$ cat config.mk
export PLATFORM = asap7
export DESIGN_NAME = alu_input_sequencer_flat
export DESIGN_NICKNAME = d
export VERILOG_FILES = /design/src/rtl/alu_seq_pkg.sv /design/src/rtl/alu_input_sequencer_if.sv /design/src/rtl/button_debounce.sv /design/src/rtl/alu_input_sequencer.sv /design/src/flat_wrapper.sv
export SDC_FILE = /design/constraint.sdc
export NUM_CORES = 1
export LEC_CHECK = 0
export BUFFER_PORTS_ARGS = -buffer_cell BUFx3_ASAP7_75t_R
export CORE_AREA = 1.5 1.5 9.4 11.5
export CORNER = TC
export DETAILED_ROUTE_END_ITERATION = 16
export DIE_AREA = 0 0 10.9 13
export SLEW_MARGIN = 20
export SYNTH_ARGS = -nofsm -noshare
export SYNTH_HDL_FRONTEND = slang
export SYNTH_HIERARCHICAL = 1
export SYNTH_MINIMUM_KEEP_SIZE = 0
export SYNTH_SLANG_ARGS = --single-unit
export TNS_END_PERCENT = 5
$ cat constraint.sdc
# times in ps, capacitances in fF
create_clock -name clk -period 330 [get_ports clk]
set_input_delay 16.5 -clock clk [delete_from_list [all_inputs] [get_ports clk]]
set_output_delay 16.5 -clock clk [all_outputs]
set_load 2 [all_outputs]
$ cat src/rtl/alu_seq_pkg.sv
// Shared types for the ALU input sequencer: FSM states, ALU operation codes
// and flag bit positions within the {N,Z,C,V} flag vector.
package alu_seq_pkg;

   // Low two bits are what the LEDs see; S_SHOW aliases S_EXEC there.
   typedef enum logic [2:0] {
      S_LOAD_A  = 3'd0,
      S_LOAD_B  = 3'd1,
      S_LOAD_OP = 3'd2,
      S_EXEC    = 3'd3,
      S_SHOW    = 3'd7
   } state_t;

   typedef enum logic [1:0] {
      ALU_ADD = 2'd0,
      ALU_SUB = 2'd1,
      ALU_AND = 2'd2,
      ALU_OR  = 2'd3
   } alu_op_t;

   localparam int FLAG_N = 3;
   localparam int FLAG_Z = 2;
   localparam int FLAG_C = 1;
   localparam int FLAG_V = 0;

   function automatic logic [1:0] state_led(input state_t s);
      logic [2:0] v;
      v = s;
      return v[1:0];
   endfunction

endpackage

$ cat src/rtl/alu_input_sequencer_if.sv
// Bus between the input sequencer (master) and the combinational ALU (slave):
// operands and select out, result and {N,Z,C,V} flags back.
interface alu_input_sequencer_if #(
   parameter int WIDTH = 4
);
   logic [WIDTH-1:0] alu_a;
   logic [WIDTH-1:0] alu_b;
   logic [1:0]       alu_sel;
   logic [WIDTH-1:0] alu_result;
   logic [3:0]       alu_flags;

   modport master (
      output alu_a,
      output alu_b,
      output alu_sel,
      input  alu_result,
      input  alu_flags
   );

   modport slave (
      input  alu_a,
      input  alu_b,
      input  alu_sel,
      output alu_result,
      output alu_flags
   );
endinterface

$ cat src/rtl/button_debounce.sv
// Push-button conditioner: 2-FF synchronizer, stability counter and a
// single-cycle press pulse on each accepted 0->1 level change.
module button_debounce #(
   parameter int DEBOUNCE_CYCLES = 500000
) (
   input  logic clk,
   input  logic rst,
   input  logic btn_raw,
   output logic press
);
   localparam int CW = (DEBOUNCE_CYCLES < 2) ? 1 : $clog2(DEBOUNCE_CYCLES);
   localparam logic [CW-1:0] CNT_LAST = CW'(DEBOUNCE_CYCLES - 1);

   logic          r_sync1;
   logic          r_sync2;
   logic          r_level;
   logic          r_press;
   logic [CW-1:0] r_cnt;

   // The level flips on the DEBOUNCE_CYCLES-th consecutive differing sample.
   always_ff @(posedge clk) begin
      if (rst) begin
         r_sync1 <= 1'b0;
         r_sync2 <= 1'b0;
         r_level <= 1'b0;
         r_press <= 1'b0;
         r_cnt   <= '0;
      end else begin
         r_sync1 <= btn_raw;
         r_sync2 <= r_sync1;
         r_press <= 1'b0;
         if (r_sync2 != r_level) begin
            if (r_cnt == CNT_LAST) begin
               r_level <= r_sync2;
               r_press <= r_sync2;
               r_cnt   <= '0;
            end else begin
               r_cnt <= r_cnt + CW'(1);
            end
         end else begin
            r_cnt <= '0;
         end
      end
   end

   assign press = r_press;

endmodule

$ cat src/rtl/alu_input_sequencer.sv
// Board-operable front end for the 4-bit ALU: one debounced press per field
// (A, B, op), then capture of the ALU result. Option: ACCUMULATE_EN.
module alu_input_sequencer
   import alu_seq_pkg::*;
#(
   parameter int WIDTH           = 4,
   parameter int DEBOUNCE_CYCLES = 500000
) (
   input  logic                  clk,
   input  logic                  rst,
   input  logic [WIDTH-1:0]      sw,
   input  logic [1:0]            sw_op,
   input  logic                  btn_next,
   alu_input_sequencer_if.master alu_bus,
   output logic [WIDTH-1:0]      result_q,
   output logic [3:0]            flags_q,
   output logic [1:0]            state_o,
   output logic                  done
);
   logic             w_press;
   state_t           r_state;
   logic [WIDTH-1:0] r_a;
   logic [WIDTH-1:0] r_b;
   alu_op_t          r_sel;
   logic [WIDTH-1:0] r_result;
   logic [3:0]       r_flags;
   logic             r_done;

   button_debounce #(
      .DEBOUNCE_CYCLES(DEBOUNCE_CYCLES)
   ) u_btn (
      .clk    (clk),
      .rst    (rst),
      .btn_raw(btn_next),
      .press  (w_press)
   );

   // Field-loading FSM; S_EXEC ignores the button so a press there is dropped.
   always_ff @(posedge clk) begin
      if (rst) begin
         r_state  <= S_LOAD_A;
         r_a      <= '0;
         r_b      <= '0;
         r_sel    <= ALU_ADD;
         r_result <= '0;
         r_flags  <= 4'b0000;
         r_done   <= 1'b0;
      end else begin
         case (r_state)
            S_LOAD_A: begin
               if (w_press) begin
                  r_a     <= sw;
                  r_state <= S_LOAD_B;
               end
            end
            S_LOAD_B: begin
               if (w_press) begin
                  r_b     <= sw;
                  r_state <= S_LOAD_OP;
               end
            end
            S_LOAD_OP: begin
               if (w_press) begin
                  r_sel   <= alu_op_t'(sw_op);
                  r_state <= S_EXEC;
               end
            end
            S_EXEC: begin
               r_result <= alu_bus.alu_result;
               r_flags  <= alu_bus.alu_flags;
               r_done   <= 1'b1;
               r_state  <= S_SHOW;
            end
            S_SHOW: begin
               if (w_press) begin
                  r_done <= 1'b0;
`ifdef ACCUMULATE_EN
                  r_a     <= r_result;
                  r_state <= S_LOAD_B;
`else
                  r_state <= S_LOAD_A;
`endif
               end
            end
            default: begin
               r_state <= S_LOAD_A;
               r_done  <= 1'b0;
            end
         endcase
      end
   end

   assign alu_bus.alu_a   = r_a;
   assign alu_bus.alu_b   = r_b;
   assign alu_bus.alu_sel = r_sel;
   assign result_q        = r_result;
   assign flags_q         = r_flags;
   assign done            = r_done;
   assign state_o         = state_led(r_state);

endmodule
$ cat src/flat_wrapper.sv
// flat-port wrapper written by rule: the top's interface ports become plain ports
module alu_input_sequencer_flat import alu_seq_pkg::*;
#(
   parameter int WIDTH           = 4,
   parameter int DEBOUNCE_CYCLES = 500000
)
  (clk, rst, sw, sw_op, btn_next, result_q, flags_q, state_o, done, alu_bus_alu_a, alu_bus_alu_b, alu_bus_alu_sel, alu_bus_alu_result, alu_bus_alu_flags);
  alu_input_sequencer_if #(.WIDTH(WIDTH)) alu_bus_i ();
  input  logic clk;
  input  logic rst;
  input  logic [WIDTH-1:0] sw;
  input  logic [1:0] sw_op;
  input  logic btn_next;
  output logic [WIDTH-1:0] result_q;
  output logic [3:0] flags_q;
  output logic [1:0] state_o;
  output logic done;
  output wire logic [$bits(alu_bus_i.alu_a)-1:0] alu_bus_alu_a;
  output wire logic [$bits(alu_bus_i.alu_b)-1:0] alu_bus_alu_b;
  output wire logic [$bits(alu_bus_i.alu_sel)-1:0] alu_bus_alu_sel;
  input wire logic [$bits(alu_bus_i.alu_result)-1:0] alu_bus_alu_result;
  input wire logic [$bits(alu_bus_i.alu_flags)-1:0] alu_bus_alu_flags;
  assign alu_bus_alu_a = alu_bus_i.alu_a;
  assign alu_bus_alu_b = alu_bus_i.alu_b;
  assign alu_bus_alu_sel = alu_bus_i.alu_sel;
  assign alu_bus_i.alu_result = alu_bus_alu_result;
  assign alu_bus_i.alu_flags = alu_bus_alu_flags;
  alu_input_sequencer #(.WIDTH(WIDTH), .DEBOUNCE_CYCLES(DEBOUNCE_CYCLES)) u_core (.clk(clk), .rst(rst), .sw(sw), .sw_op(sw_op), .btn_next(btn_next), .alu_bus(alu_bus_i), .result_q(result_q), .flags_q(flags_q), .state_o(state_o), .done(done));
endmodule
---- Word-level counts from Yosys, hierarchy flattened ----
Index checks and enable logic that the tools add are counted.
word-level totals
  input bits .............................. 17
  bits in registers ....................... 45
  output and inout port bits .............. 21
  word-level logic and storage cells ...... 43
operators by class
  eq/ne operators ......................... 10
  bitwise gates (word level) .............. 3
  reductions and logical operators ........ 10
  add/subtract/negate cells ............... 1
  multiplexer cells ....................... 7
operators by type and width
  cell                                                             count
  19-bit by 1-bit adder with 19-bit output, second input constant  1
  19-bit == test, second input constant                            1
  3-bit one-hot mux with 5 select lines                            1
  3-bit two-way mux                                                4
  2-bit AND reduction                                              5
  3-bit OR reduction                                               3
  2-bit != test, second input constant                             4
  3-bit by 2-bit == test with 1-bit output, second input constant  2
  4-bit AND reduction                                              1
  3-bit by 1-bit == test with 1-bit output, second input constant  1
  3-bit == test, second input constant                             1
  3-bit zero test                                                  1
  1-bit inverter                                                   3
  1-bit one-hot mux with 3 select lines                            1
  1-bit two-way mux                                                1
  1-bit != test                                                    1

---- Depth between registers and ports, before layout ----
Gate-level depths: netlist of the first run.
  depth after elaboration ................. 4
  gate-level depth with buffers ........... 6
  gate-level depth less buffers ........... 4

---- Hierarchy ----
Netlist of the first run, hierarchy kept.
by module, submodules not included
  module               times used  seq. area each (µm²)  area an instance (µm²)  cells each
  button_debounce      1           6.707                 15.717                  108
  alu_input_sequencer  1           6.415                 14.274                  108

---- Least setup slack after synthesis of the first run ----
No wires, ideal clock.
  path kind ............................... register to register
  start point ............................. register u_core.u_btn.r_cnt[0]
  end point ............................... register u_core.u_btn.r_cnt[10]
  stages on the path, launching flop included .. 6
  data required time ...................... 315.7 ps
  path buffers ............................ 1
  setup time .............................. 14.3 ps
  setup slack ............................. 76.1 ps
  data arrival time ....................... 239.6 ps
  clock period less this slack ............ 253.9 ps
  cell sequence ........................... DFFHQNx1 > OR4x1 > BUFx2 > OR4x1 > XOR2x2 > AND2x4
between the ends
  cells in the longest elaborated chain, start to end .. 2
  elaborated cells between the ends (all ways) .. 3
  those cells by class .................... 1 x add/sub; 1 x eq/ne; 1 x reduce/logical
RTL lines
  item                                                                                              line                   text
  start, declared                                                                                   button_debounce.sv:18  logic [CW-1:0] r_cnt;
  start signal, assigned                                                                            button_debounce.sv:38  r_cnt <= r_cnt + CW'(1);
  parallel branches: the longest is 2 deep, another holds 19-bit by 1-bit adder with 19-bit output  --
Several ways; the timed one is not identified.
A chain may end at the register's enable or synchronous reset.

---- Worst setup path after layout of the first run ----
  start point ............................. register u_core.u_btn.r_cnt[16]
  end point ............................... register u_core.u_btn.r_cnt[17]
The elaborated chain is that of the path after synthesis.

==> flow_summary.ini, run 1 <==
[worst_setup_path]
r2r_slack_ps = 52
start_kind = flop
required_ps = 385
cp-end-kind = flop
crit_type = flop to flop
path_max_fanout = 16
arrival_ps = 333

[clock_tree]
cts_tree = built
clockRootBuffer = BUFx2
clockBufferDepth = 2
clock_latency_ps = 57
numCtsBuffers = 5
ctsHtreeMaxLevel = 2
postCtsSetupRepairBufs = 0
cts_sinks = 45
clk_pin_slew_worst_paths_ps = 41

[synthesis]
syn_inst = 216
synth_seq_cells = 45
yosys.area_share.simple_pct = 24.4
ys_top_cells_by_count = DFFHQNx1, INVx1, OA211x2
synthAdderAreaFrac_pct = 0
synth_nets = 233
syn-mean-instance-area_um2 = 0.139
synth_top_cell_area_share_pct = 43.8
synth_xor_xnor_area_share_pct = 3.21
yosysSeqAreaShare_pct = 43.8
synth_largest_area_cell = DFFHQNx1
synth_compound_area_share_pct = 19.1
yosysUniqueCellTypes = 32
synth_comb_area_leader = simple AND/OR/NAND/NOR gates
async_flop_share_pct = 0
synth_area_leaders = DFFHQNx1, OA211x2, INVx1, OR3x1, OAI21x1
synth_warnings = 34
synth_flop_cell = DFFHQNx1
yosysMostFrequentCell = DFFHQNx1
synth_area_um2 = 30.0

[place]
dpl.hpwl_um = 382
port_buffers = 37
pre_cts_ws_ps = 57.3
gp_congestion = 0.530

[timing]
skew_ps = 6.28
layout_setup_ws_ps = 52.5
setup_viol = 0
relSlewSlack_pct = 62.9
fmax_mhz = 3600
worst_slew_pin_slew_ps = 119
fin_crit_ps = 278
hold_viol_final = 0
maxSlewViolCount = 0
rsz0062_at_grt = no
tns_ps = 0
finalCritPeriodShare_pct = 84.1

[drt]
ant_nets = 0
wire_per_inst_um = 1.51
drc = 0
wl_um = 517
first_pass_iters = 2
m3WireLength_um = 262
m2_length_um = 209
dr_wl_m4_um = 24
vias = 2016
drtIter0Drc = 28
post_drt_via_cell_ratio = 5.89

[floorplanning]
start_util_pct = 39.1
die_w_um = 10.9
rows = 36
io_pins = 38
dieArea_um2 = 142
core_area_um2 = 76.6
fp.dieH_um = 13

[finish]
drive_above_1_share_pct = 46.7
syn_to_final_growth_pct = 20.9
nets = 286
diodes = 0
nFillCells = 396

[power]
p_leak_nw = 35.9
ir_worst_vdd_mv = 2.16
power_density_nw_per_um2 = 6850

[global_route]
grt-ovfl-total = 0
grtUsageTotal_pct = 4.48
grt_first_pass_wirelength_um = 839
grt_pass1_vias = 1980
grt_max_degree = 23

[min_path]
hp-class = primary input to flop

[run]
maxCapViolCount = 0

[run_status]
outcome = finished clean
==> sequential cells by signal, summed over array words and instances, names as in the netlist <==
| register | flops |
|---|---|
| u_core/result_q | 4 |
| u_core/done | 1 |
| u_core/u_btn/r_level | 1 |
| u_core/alu_bus.alu_a | 4 |
| u_core/alu_bus.alu_sel | 2 |
| u_core/u_btn/r_sync1 | 1 |
| u_core/alu_bus.alu_b | 4 |
| u_core/u_btn/r_sync2 | 1 |
| u_core/u_btn/press | 1 |
| u_core/r_state | 3 |
| u_core/flags_q | 4 |
| u_core/u_btn/r_cnt | 19 |
==> worst max-delay path, stage by stage, from the launching register on <==
cell and delay, ps:
DFFHQNx1 73, OR3x2 47, OR4x1 51, OA31x2 52, OA211x2 53
==> layout by cell type, fill, tap and decap left out <==
cell type   n
DFFHQNx1   45
BUFx3      39
INVx1      31
BUFx2      26
OA211x2    24
OR3x1      13
AO21x1     10
OR4x1       9
NAND2x1     8
OAI21x1     8
NOR2x1      6
AND2x4      6
XOR2x2      5
AND3x1      5
AND2x2      4
AND3x2      4
OR5x1       3
OR2x2       3
OA21x2      2
AND4x1      2
NAND2x2     2
AO32x1      2
NOR3x1      2
AO31x2      2
INVx5       1
INVx3       1
INVx6       1
INVx2       1
NAND3x2     1
NOR2x2      1
OR3x2       1
OA31x2      1
XNOR2x2     1
==> metrics by stage <==
step                      instances  power (mW)  area, µm²  utilization [%]  hold slack (ps)
after global placement          314       0.176       34.2             44.6             32.9
after global routing            342       0.255       36.2             47.3            0.347
after CTS                       337       0.249       35.9             46.8           0.0393
after floorplan                 216       0.171       30.0                -             12.0
final                           342       0.248       36.2             47.3             3.12
after detailed placement        314       0.176       34.2             44.6             32.0
==> cell type report <==
class | count | area (µm²) | share of cell area (%)
clock buffers | 6 | 0.437 | 1.21
clock inverters | 2 | 0.175 | 0.483
inverters | 33 | 1.53 | 4.22
multi-input cells | 125 | 14.0 | 38.7
flip-flops and latches | 45 | 13.1 | 36.2
well taps | 72 | 2.10 | 5.79
repair buffers | 59 | 4.87 | 13.4
==> worst paths after layout <==
path / from / endpoint / depth (start not counted)
worst max-delay path: u_core/u_btn/r_cnt[16] / u_core/u_btn/r_cnt[17] / 4
worst min-delay path: alu_bus_alu_flags[0] / u_core/flags_q[0] / 3
worst max register to register: u_core/u_btn/r_cnt[16] / u_core/u_btn/r_cnt[17] / 4
worst min register to register: u_core/u_btn/r_level / u_core/u_btn/press / 1
==> logic make-up (layout without fill, tap and decap cells) <==
| group | Yosys count | in the layout |
|---|---|---|
| AND/OR/NAND/NOR | 70 | 70 |
| AO/OA/AOI/OAI | 49 | 49 |
| buffers and inverters | 46 | 100 |
| flip-flops | 45 | 45 |
| XOR/XNOR | 6 | 6 |
==> power breakdown <==
group / switching [mW] / leakage (nW) / total (mW) / internal (mW)
Clock: 0.0542 / 0.614 / 0.0760 / 0.0218
Sequential: 0.000388 / 9.85 / 0.160 / 0.160
Combinational: 0.00436 / 25.4 / 0.0120 / 0.00766
==> routing by layer <==
metal | up-vias | share of wire (%) | GRT usage [%]
M3 | 70 | 51 | 9.81
M4 | 23 | 4.6 | 1.31
M2 | 1080 | 40 | 8.81
M1 | 843 | - | -
M5 | 0 | 4.1 | 1.71
M6 | 0 | 0 | 0
M7 | - | 0 | 0
==> timing repair <==
item | in CTS | in global routing
endpoints found under the setup margin | 0 | 0
hold endpoints to repair | 12 | 5
gates resized for setup | 0 | 0
hold buffers | 15 | 5
(Power assumes the default switching activity.)
==> run 2, diff against run 1 <==
ABC_AREA = 1   (was not set)
CORE_AREA = 1.5 1.5 10 12.3   (was 1.5 1.5 9.4 11.5)
DIE_AREA = 0 0 11.5 13.8   (was 0 0 10.9 13)
clock period = 280 ps   (was 330 ps; I/O delays follow)
==> flow_summary.ini, run 2 <==
[run_status]
outcome = finished clean

[place]
dpl.hpwl_um = 408
port_buffers = 37
gp_congestion = 0.505
pre_cts_ws_ps = 21.7

[global_route]
grt_pass1_vias = 2146
grt-ovfl-total = 0
top_usage_layer = M2
grtUsageTotal_pct = 4.31
use_m3_pct = 8.74
grt_max_degree = 20
m2_usage_pct = 9.39
m4_usage_pct = 1.39
grt_first_pass_wirelength_um = 939

[finish]
diodes = 0
regMostFlops = u_core/u_btn/r_cnt
final_util_pct = 49.2
syn_to_final_growth_pct = 26.6
final_cell_mix = INVx1, DFFHQNx1, BUFx3
nets = 362
largest_register_ffs = 19
drive_above_1_share_pct = 34.4
final_common_cell = INVx1

[drt]
wl_um = 540
drtIter0Drc = 33
first_pass_iters = 2
drc = 0
ant_nets = 0
post_drt_via_cell_ratio = 5.27
vias = 2235
wire_per_inst_um = 1.27

[synthesis]
yosysUniqueCellTypes = 28
yosysMostFrequentCell = INVx1
synth_top_cell_area_share_pct = 37.8
synth_seq_cells = 45
synth_nets = 283
async_flop_share_pct = 0
synth_warnings = 34
syn_inst = 266
synth_largest_area_cell = DFFHQNx1
syn-mean-instance-area_um2 = 0.130
synth_area_leaders = DFFHQNx1, AOI21x1, OAI21x1, NOR2x1, INVx1
synth_area_um2 = 34.7
synth_flop_cell = DFFHQNx1
ys_top_cells_by_count = INVx1, DFFHQNx1, AOI21x1, NOR2x1, OAI21x1
yosysSeqAreaShare_pct = 37.8

[floorplanning]
core_area_um2 = 89.3
start_util_pct = 38.9
die_w_um = 11.5
io_pins = 38
fp.dieH_um = 13.8
rows = 39
dieArea_um2 = 159

[worst_setup_path]
worst_path_max_delay_cell = DFFHQNx1
required_ps = 321
r2r-start = u_core/u_btn/r_cnt[0]
startpoint = u_core/u_btn/r_cnt[0]
arrival_ps = 310
path_max_fanout = 18
r2r_slack_ps = 11
cp-end-kind = flop
path_cells = NOR2x2, NAND2x2, INVx4, NAND3x2, OAI21x1, BUFx6f, AOI21x1
r2r_cells = 7
timing.rr.end = u_core/u_btn/r_cnt[18]
cp-endpoint = u_core/u_btn/r_cnt[18]
crit_type = flop to flop
start_kind = flop
slowest_delay_ps = 77

[clock_tree]
numCtsBuffers = 5
clock_latency_ps = 58
ctsHtreeMaxLevel = 2
cts_sinks = 45
cts_tree = built
clk_pin_slew_worst_paths_ps = 48
clockBufferDepth = 2
ctsResizeCount = 0
postCtsSetupRepairBufs = 0
clockRootBuffer = BUFx2

[timing]
rsz0062_at_grt = no
fin_crit_ps = 269
relSlewSlack_pct = 73.4
hold_viol_final = 0
layout_setup_ws_ps = 10.7
finalCritPeriodShare_pct = 96.2
worst_slew_pin_slew_ps = 85.2
maxSlewViolCount = 0
setup_viol = 0
skew_ps = 6.85
fmax_mhz = 3710
tns_ps = 0

[power]
ir_worst_vdd_mv = 3.39
p_leak_nw = 40.8
power_density_nw_per_um2 = 9170

[min_path]
hp-class = primary input to flop

[run]
maxCapViolCount = 0
[run 2: changes by cell type after synthesis, moves of 4 or more]
cell     change
NOR3x1       +6
AND2x4       -4
AND3x2       -4
AND2x2       +4
NOR2x1      +23
OR3x1       -13
OAI21x1     +18
OR4x1        -9
INVx1       +20
NAND3x1      +9
NAND2x1      +6
AOI21x1     +29
OA211x2     -22
[run 2: worst max-delay path, delay by kind of cell, from the launching register on]
family | cells | cell delay [ps]
DFF | 1 | 77
and+or+nand+nor | 3 | 85
AOI/OAI and AO/OA | 2 | 33
buffers and inverters | 2 | 47
[run 2: worst min-delay path by stage]
| stage | cells past startpoint | end | from | slack (ps) |
|---|---|---|---|---|
| after floorplan | 1 | u_core/u_btn/r_sync2 | rst | 9 |
| final | 5 | u_core/result_q[3] | alu_bus_alu_result[3] | 3 |
| after global placement | 2 | u_core/alu_bus.alu_sel[1] | rst | 34 |
| after detailed placement | 2 | u_core/alu_bus.alu_sel[0] | rst | 34 |
| after CTS | 5 | u_core/result_q[3] | alu_bus_alu_result[3] | 0.9 |
| after global routing | 5 | u_core/result_q[3] | alu_bus_alu_result[3] | 0.2 |
[run 2: power by group]
part           switching, mW  leakage, nW  internal, mW
clock network         0.0677         2.49         0.124
registers           0.000421         9.85         0.189
logic                0.00988         28.4        0.0122
total                 0.0780         40.8         0.325
[run 2: layer usage]
layer  vias to the layer above  wire, µm
M5                           0        23
M1                         991         -
M2                        1164       223
M3                          60       264
M7                           -         0
M4                          20        28
M6                           0         0
[run 2: kinds of logic after synthesis]
| family | count (synthesis) | synth area share [%] |
|---|---|---|
| AO/OA/AOI/OAI | 70 | 23.0 |
| XOR/XNOR | 4 | 1.85 |
| buffers and inverters | 64 | 11.1 |
| flip-flops | 45 | 37.8 |
| AND/OR/NAND/NOR | 83 | 26.2 |
[run 2: repair_timing]
| action | in CTS | in global routing |
|---|---|---|
| setup endpoints to repair | 0 | 0 |
| hold endpoints to repair | 23 | 0 |
| hold buffers | 37 | 0 |
[run 2: final cells by class]
cell class / count / area [µm²]
Multi-Input combinational cell: 157 / 17.7
Clock buffer: 8 / 1.68
Tap cell: 78 / 2.27
Fill cell: 472 / 45.3
Timing Repair Buffer: 82 / 6.69
Sequential cell: 45 / 13.1
Inverter: 54 / 2.45
[run 2: metrics by stage]
| stage | power, mW | hold slack (ps) | instance area [µm²] | std cells |
|---|---|---|---|---|
| after global routing | 0.411 | 0.177 | 43.9 | 424 |
| after global placement | 0.212 | 34.1 | 39.6 | 379 |
| after detailed placement | 0.212 | 34.3 | 39.6 | 379 |
| final | 0.403 | 2.73 | 43.9 | 424 |
| after CTS | 0.407 | 0.892 | 43.9 | 424 |
| after floorplan | 0.207 | 9.50 | 34.7 | 266 |
==> run 3, diff against run 2 <==
ABC_AREA = not set   (was 1)
CORE_AREA = 1.5 1.5 9.4 11.5   (was 1.5 1.5 10 12.3)
DIE_AREA = 0 0 10.9 13   (was 0 0 11.5 13.8)
==> flow_summary.ini, run 3 (synthesized netlist as in run 1, its figures left out) <==
[finish]
final_common_cell = BUFx3
finalInstanceArea_um2 = 37.5
drive_above_1_share_pct = 48.6
final_cells = 352
final_util_pct = 48.9
regMostFlops = u_core/u_btn/r_cnt
nets = 296
diodes = 0
nFillCells = 415
syn_to_final_growth_pct = 24.9
largest_register_ffs = 19
final_cell_mix = BUFx3, DFFHQNx1, INVx1

[global_route]
grt-ovfl-total = 0
m4_usage_pct = 1.25
grt_pass1_vias = 1985
top_usage_layer = M2
grt_first_pass_wirelength_um = 849
grt_max_degree = 23
grtUsageTotal_pct = 4.50
use_m3_pct = 9.16
m2_usage_pct = 9.53

[clock_tree]
ctsResizeCount = 0
numCtsBuffers = 5
clockBufferDepth = 2
cts_tree = built
clock_latency_ps = 57
ctsHtreeMaxLevel = 2
hold_buffers = 22
clockRootBuffer = BUFx2
postCtsSetupRepairBufs = 0
cts_sinks = 45
clk_pin_slew_worst_paths_ps = 45

[floorplanning]
dieArea_um2 = 142
fp.dieH_um = 13
start_util_pct = 39.1
io_pins = 38
die_w_um = 10.9
core_area_um2 = 76.6
rows = 36

[power]
p_sw_uw = 69.7
combPwrFrac_pct = 4.6
power_density_nw_per_um2 = 8800
ir_worst_vdd_mv = 2.93
p_leak_nw = 38.3
switching_share_pct = 21.2
seqPwrFrac_pct = 57.3
p_int_uw = 260
totalPowerFinal_uw = 330
p_clk_share_pct = 38.1

[drt]
wl_um = 512
wire_per_inst_um = 1.45
post_drt_via_cell_ratio = 5.80
drc = 0
dr_wl_m4_um = 21
m3WireLength_um = 247
drtIter0Drc = 47
ant_nets = 0
m2_length_um = 219
first_pass_iters = 4
vias = 2043

[place]
port_buffers = 37
placed_area_um2 = 34.9
dpl.hpwl_um = 387
gp_congestion = 0.518
dp.cells = 322
pre_cts_ws_ps = 25.8

[worst_setup_path]
cpMostUsedCell = OR4x1
arrival_ps = 309
worst_path_max_delay_cell = DFFHQNx1
path_buf_inv = 0
cp-end-kind = flop
crit_type = flop to flop
path_cells = OR4x1, OR4x1, XOR2x2, AND2x4
required_ps = 330
path_max_fanout = 7
critical-path-top-delay-family = simple AND/OR/NAND/NOR gates
slowest_delay_ps = 74
start_kind = flop

[timing]
relSlewSlack_pct = 60.9
hold_viol_final = 0
worst_slew_pin_slew_ps = 125
fmax_mhz = 3860
tns_ps = 0
finalCritPeriodShare_pct = 92.6
fin_crit_ps = 259
hold_ws_ps = 3.46
rsz0062_at_grt = no
skew_ps = 6.63
maxSlewViolCount = 0
layout_setup_ws_ps = 20.8
setup_viol = 0

[run]
maxCapViolCount = 0

[run_status]
outcome = finished clean

[min_path]
hp-class = primary input to flop
-- run 3: changes by cell type in the layout (fill, tap and decap cells not counted), sizes merged, moves of 9 or more --
| cell | before | now |
|---|---|---|
| NOR2 | 31 | 7 |
| OAI21 | 26 | 8 |
| INV | 54 | 34 |
| AOI21 | 29 | 0 |
| OR4 | 0 | 9 |
| NAND3 | 10 | 1 |
| OA211 | 2 | 24 |
| OR3 | 0 | 14 |
| BUF | 90 | 76 |
-- run 3: final timing paths --
kind	startpoint	endpoint	slack (ps)	cells after the start
setup / recovery	u_core/u_btn/r_cnt[1]	u_core/u_btn/r_cnt[10]	21	4
hold / removal	sw[0]	u_core/alu_bus.alu_b[0]	3	3
setup reg to reg	u_core/u_btn/r_cnt[1]	u_core/u_btn/r_cnt[10]	21	4
hold reg to reg	u_core/u_btn/r_level	u_core/u_btn/press	60	1
-- run 3: power by group through the flow --
stage | Clock (mW) | Combinational (mW) | Sequential (mW)
global route | 0.132 | 0.0159 | 0.189
detailed placement | 0 | 0.0100 | 0.198
floorplan | 0 | 0.00400 | 0.198
finish | 0.126 | 0.0151 | 0.189
CTS | 0.128 | 0.0152 | 0.189
global placement | 0 | 0.0101 | 0.198
-- run 3: per-layer routing --
layer | part of all wire, % | up-vias
M7 | 0 | -
M1 | - | 863
M3 | 48 | 84
M4 | 4.1 | 24
M5 | 4.7 | 0
M2 | 43 | 1072
M6 | 0 | 0
-- run 3: layout make-up --
class	instances	area [µm²]	share of cell area (%)
multi-input combinational	125	14.0	37.4
sequential	45	13.1	35.0
timing repair buffer	69	5.72	15.3
tap	72	2.10	5.60
inverter	33	1.53	4.09
clock buffer	7	0.919	2.45
clock inverter	1	0.0729	0.195
-- run 3: tightest hold or removal path, cell delays in order --
cell and delay (ps):
BUFx3 13, OR3x1 13, OA211x2 22
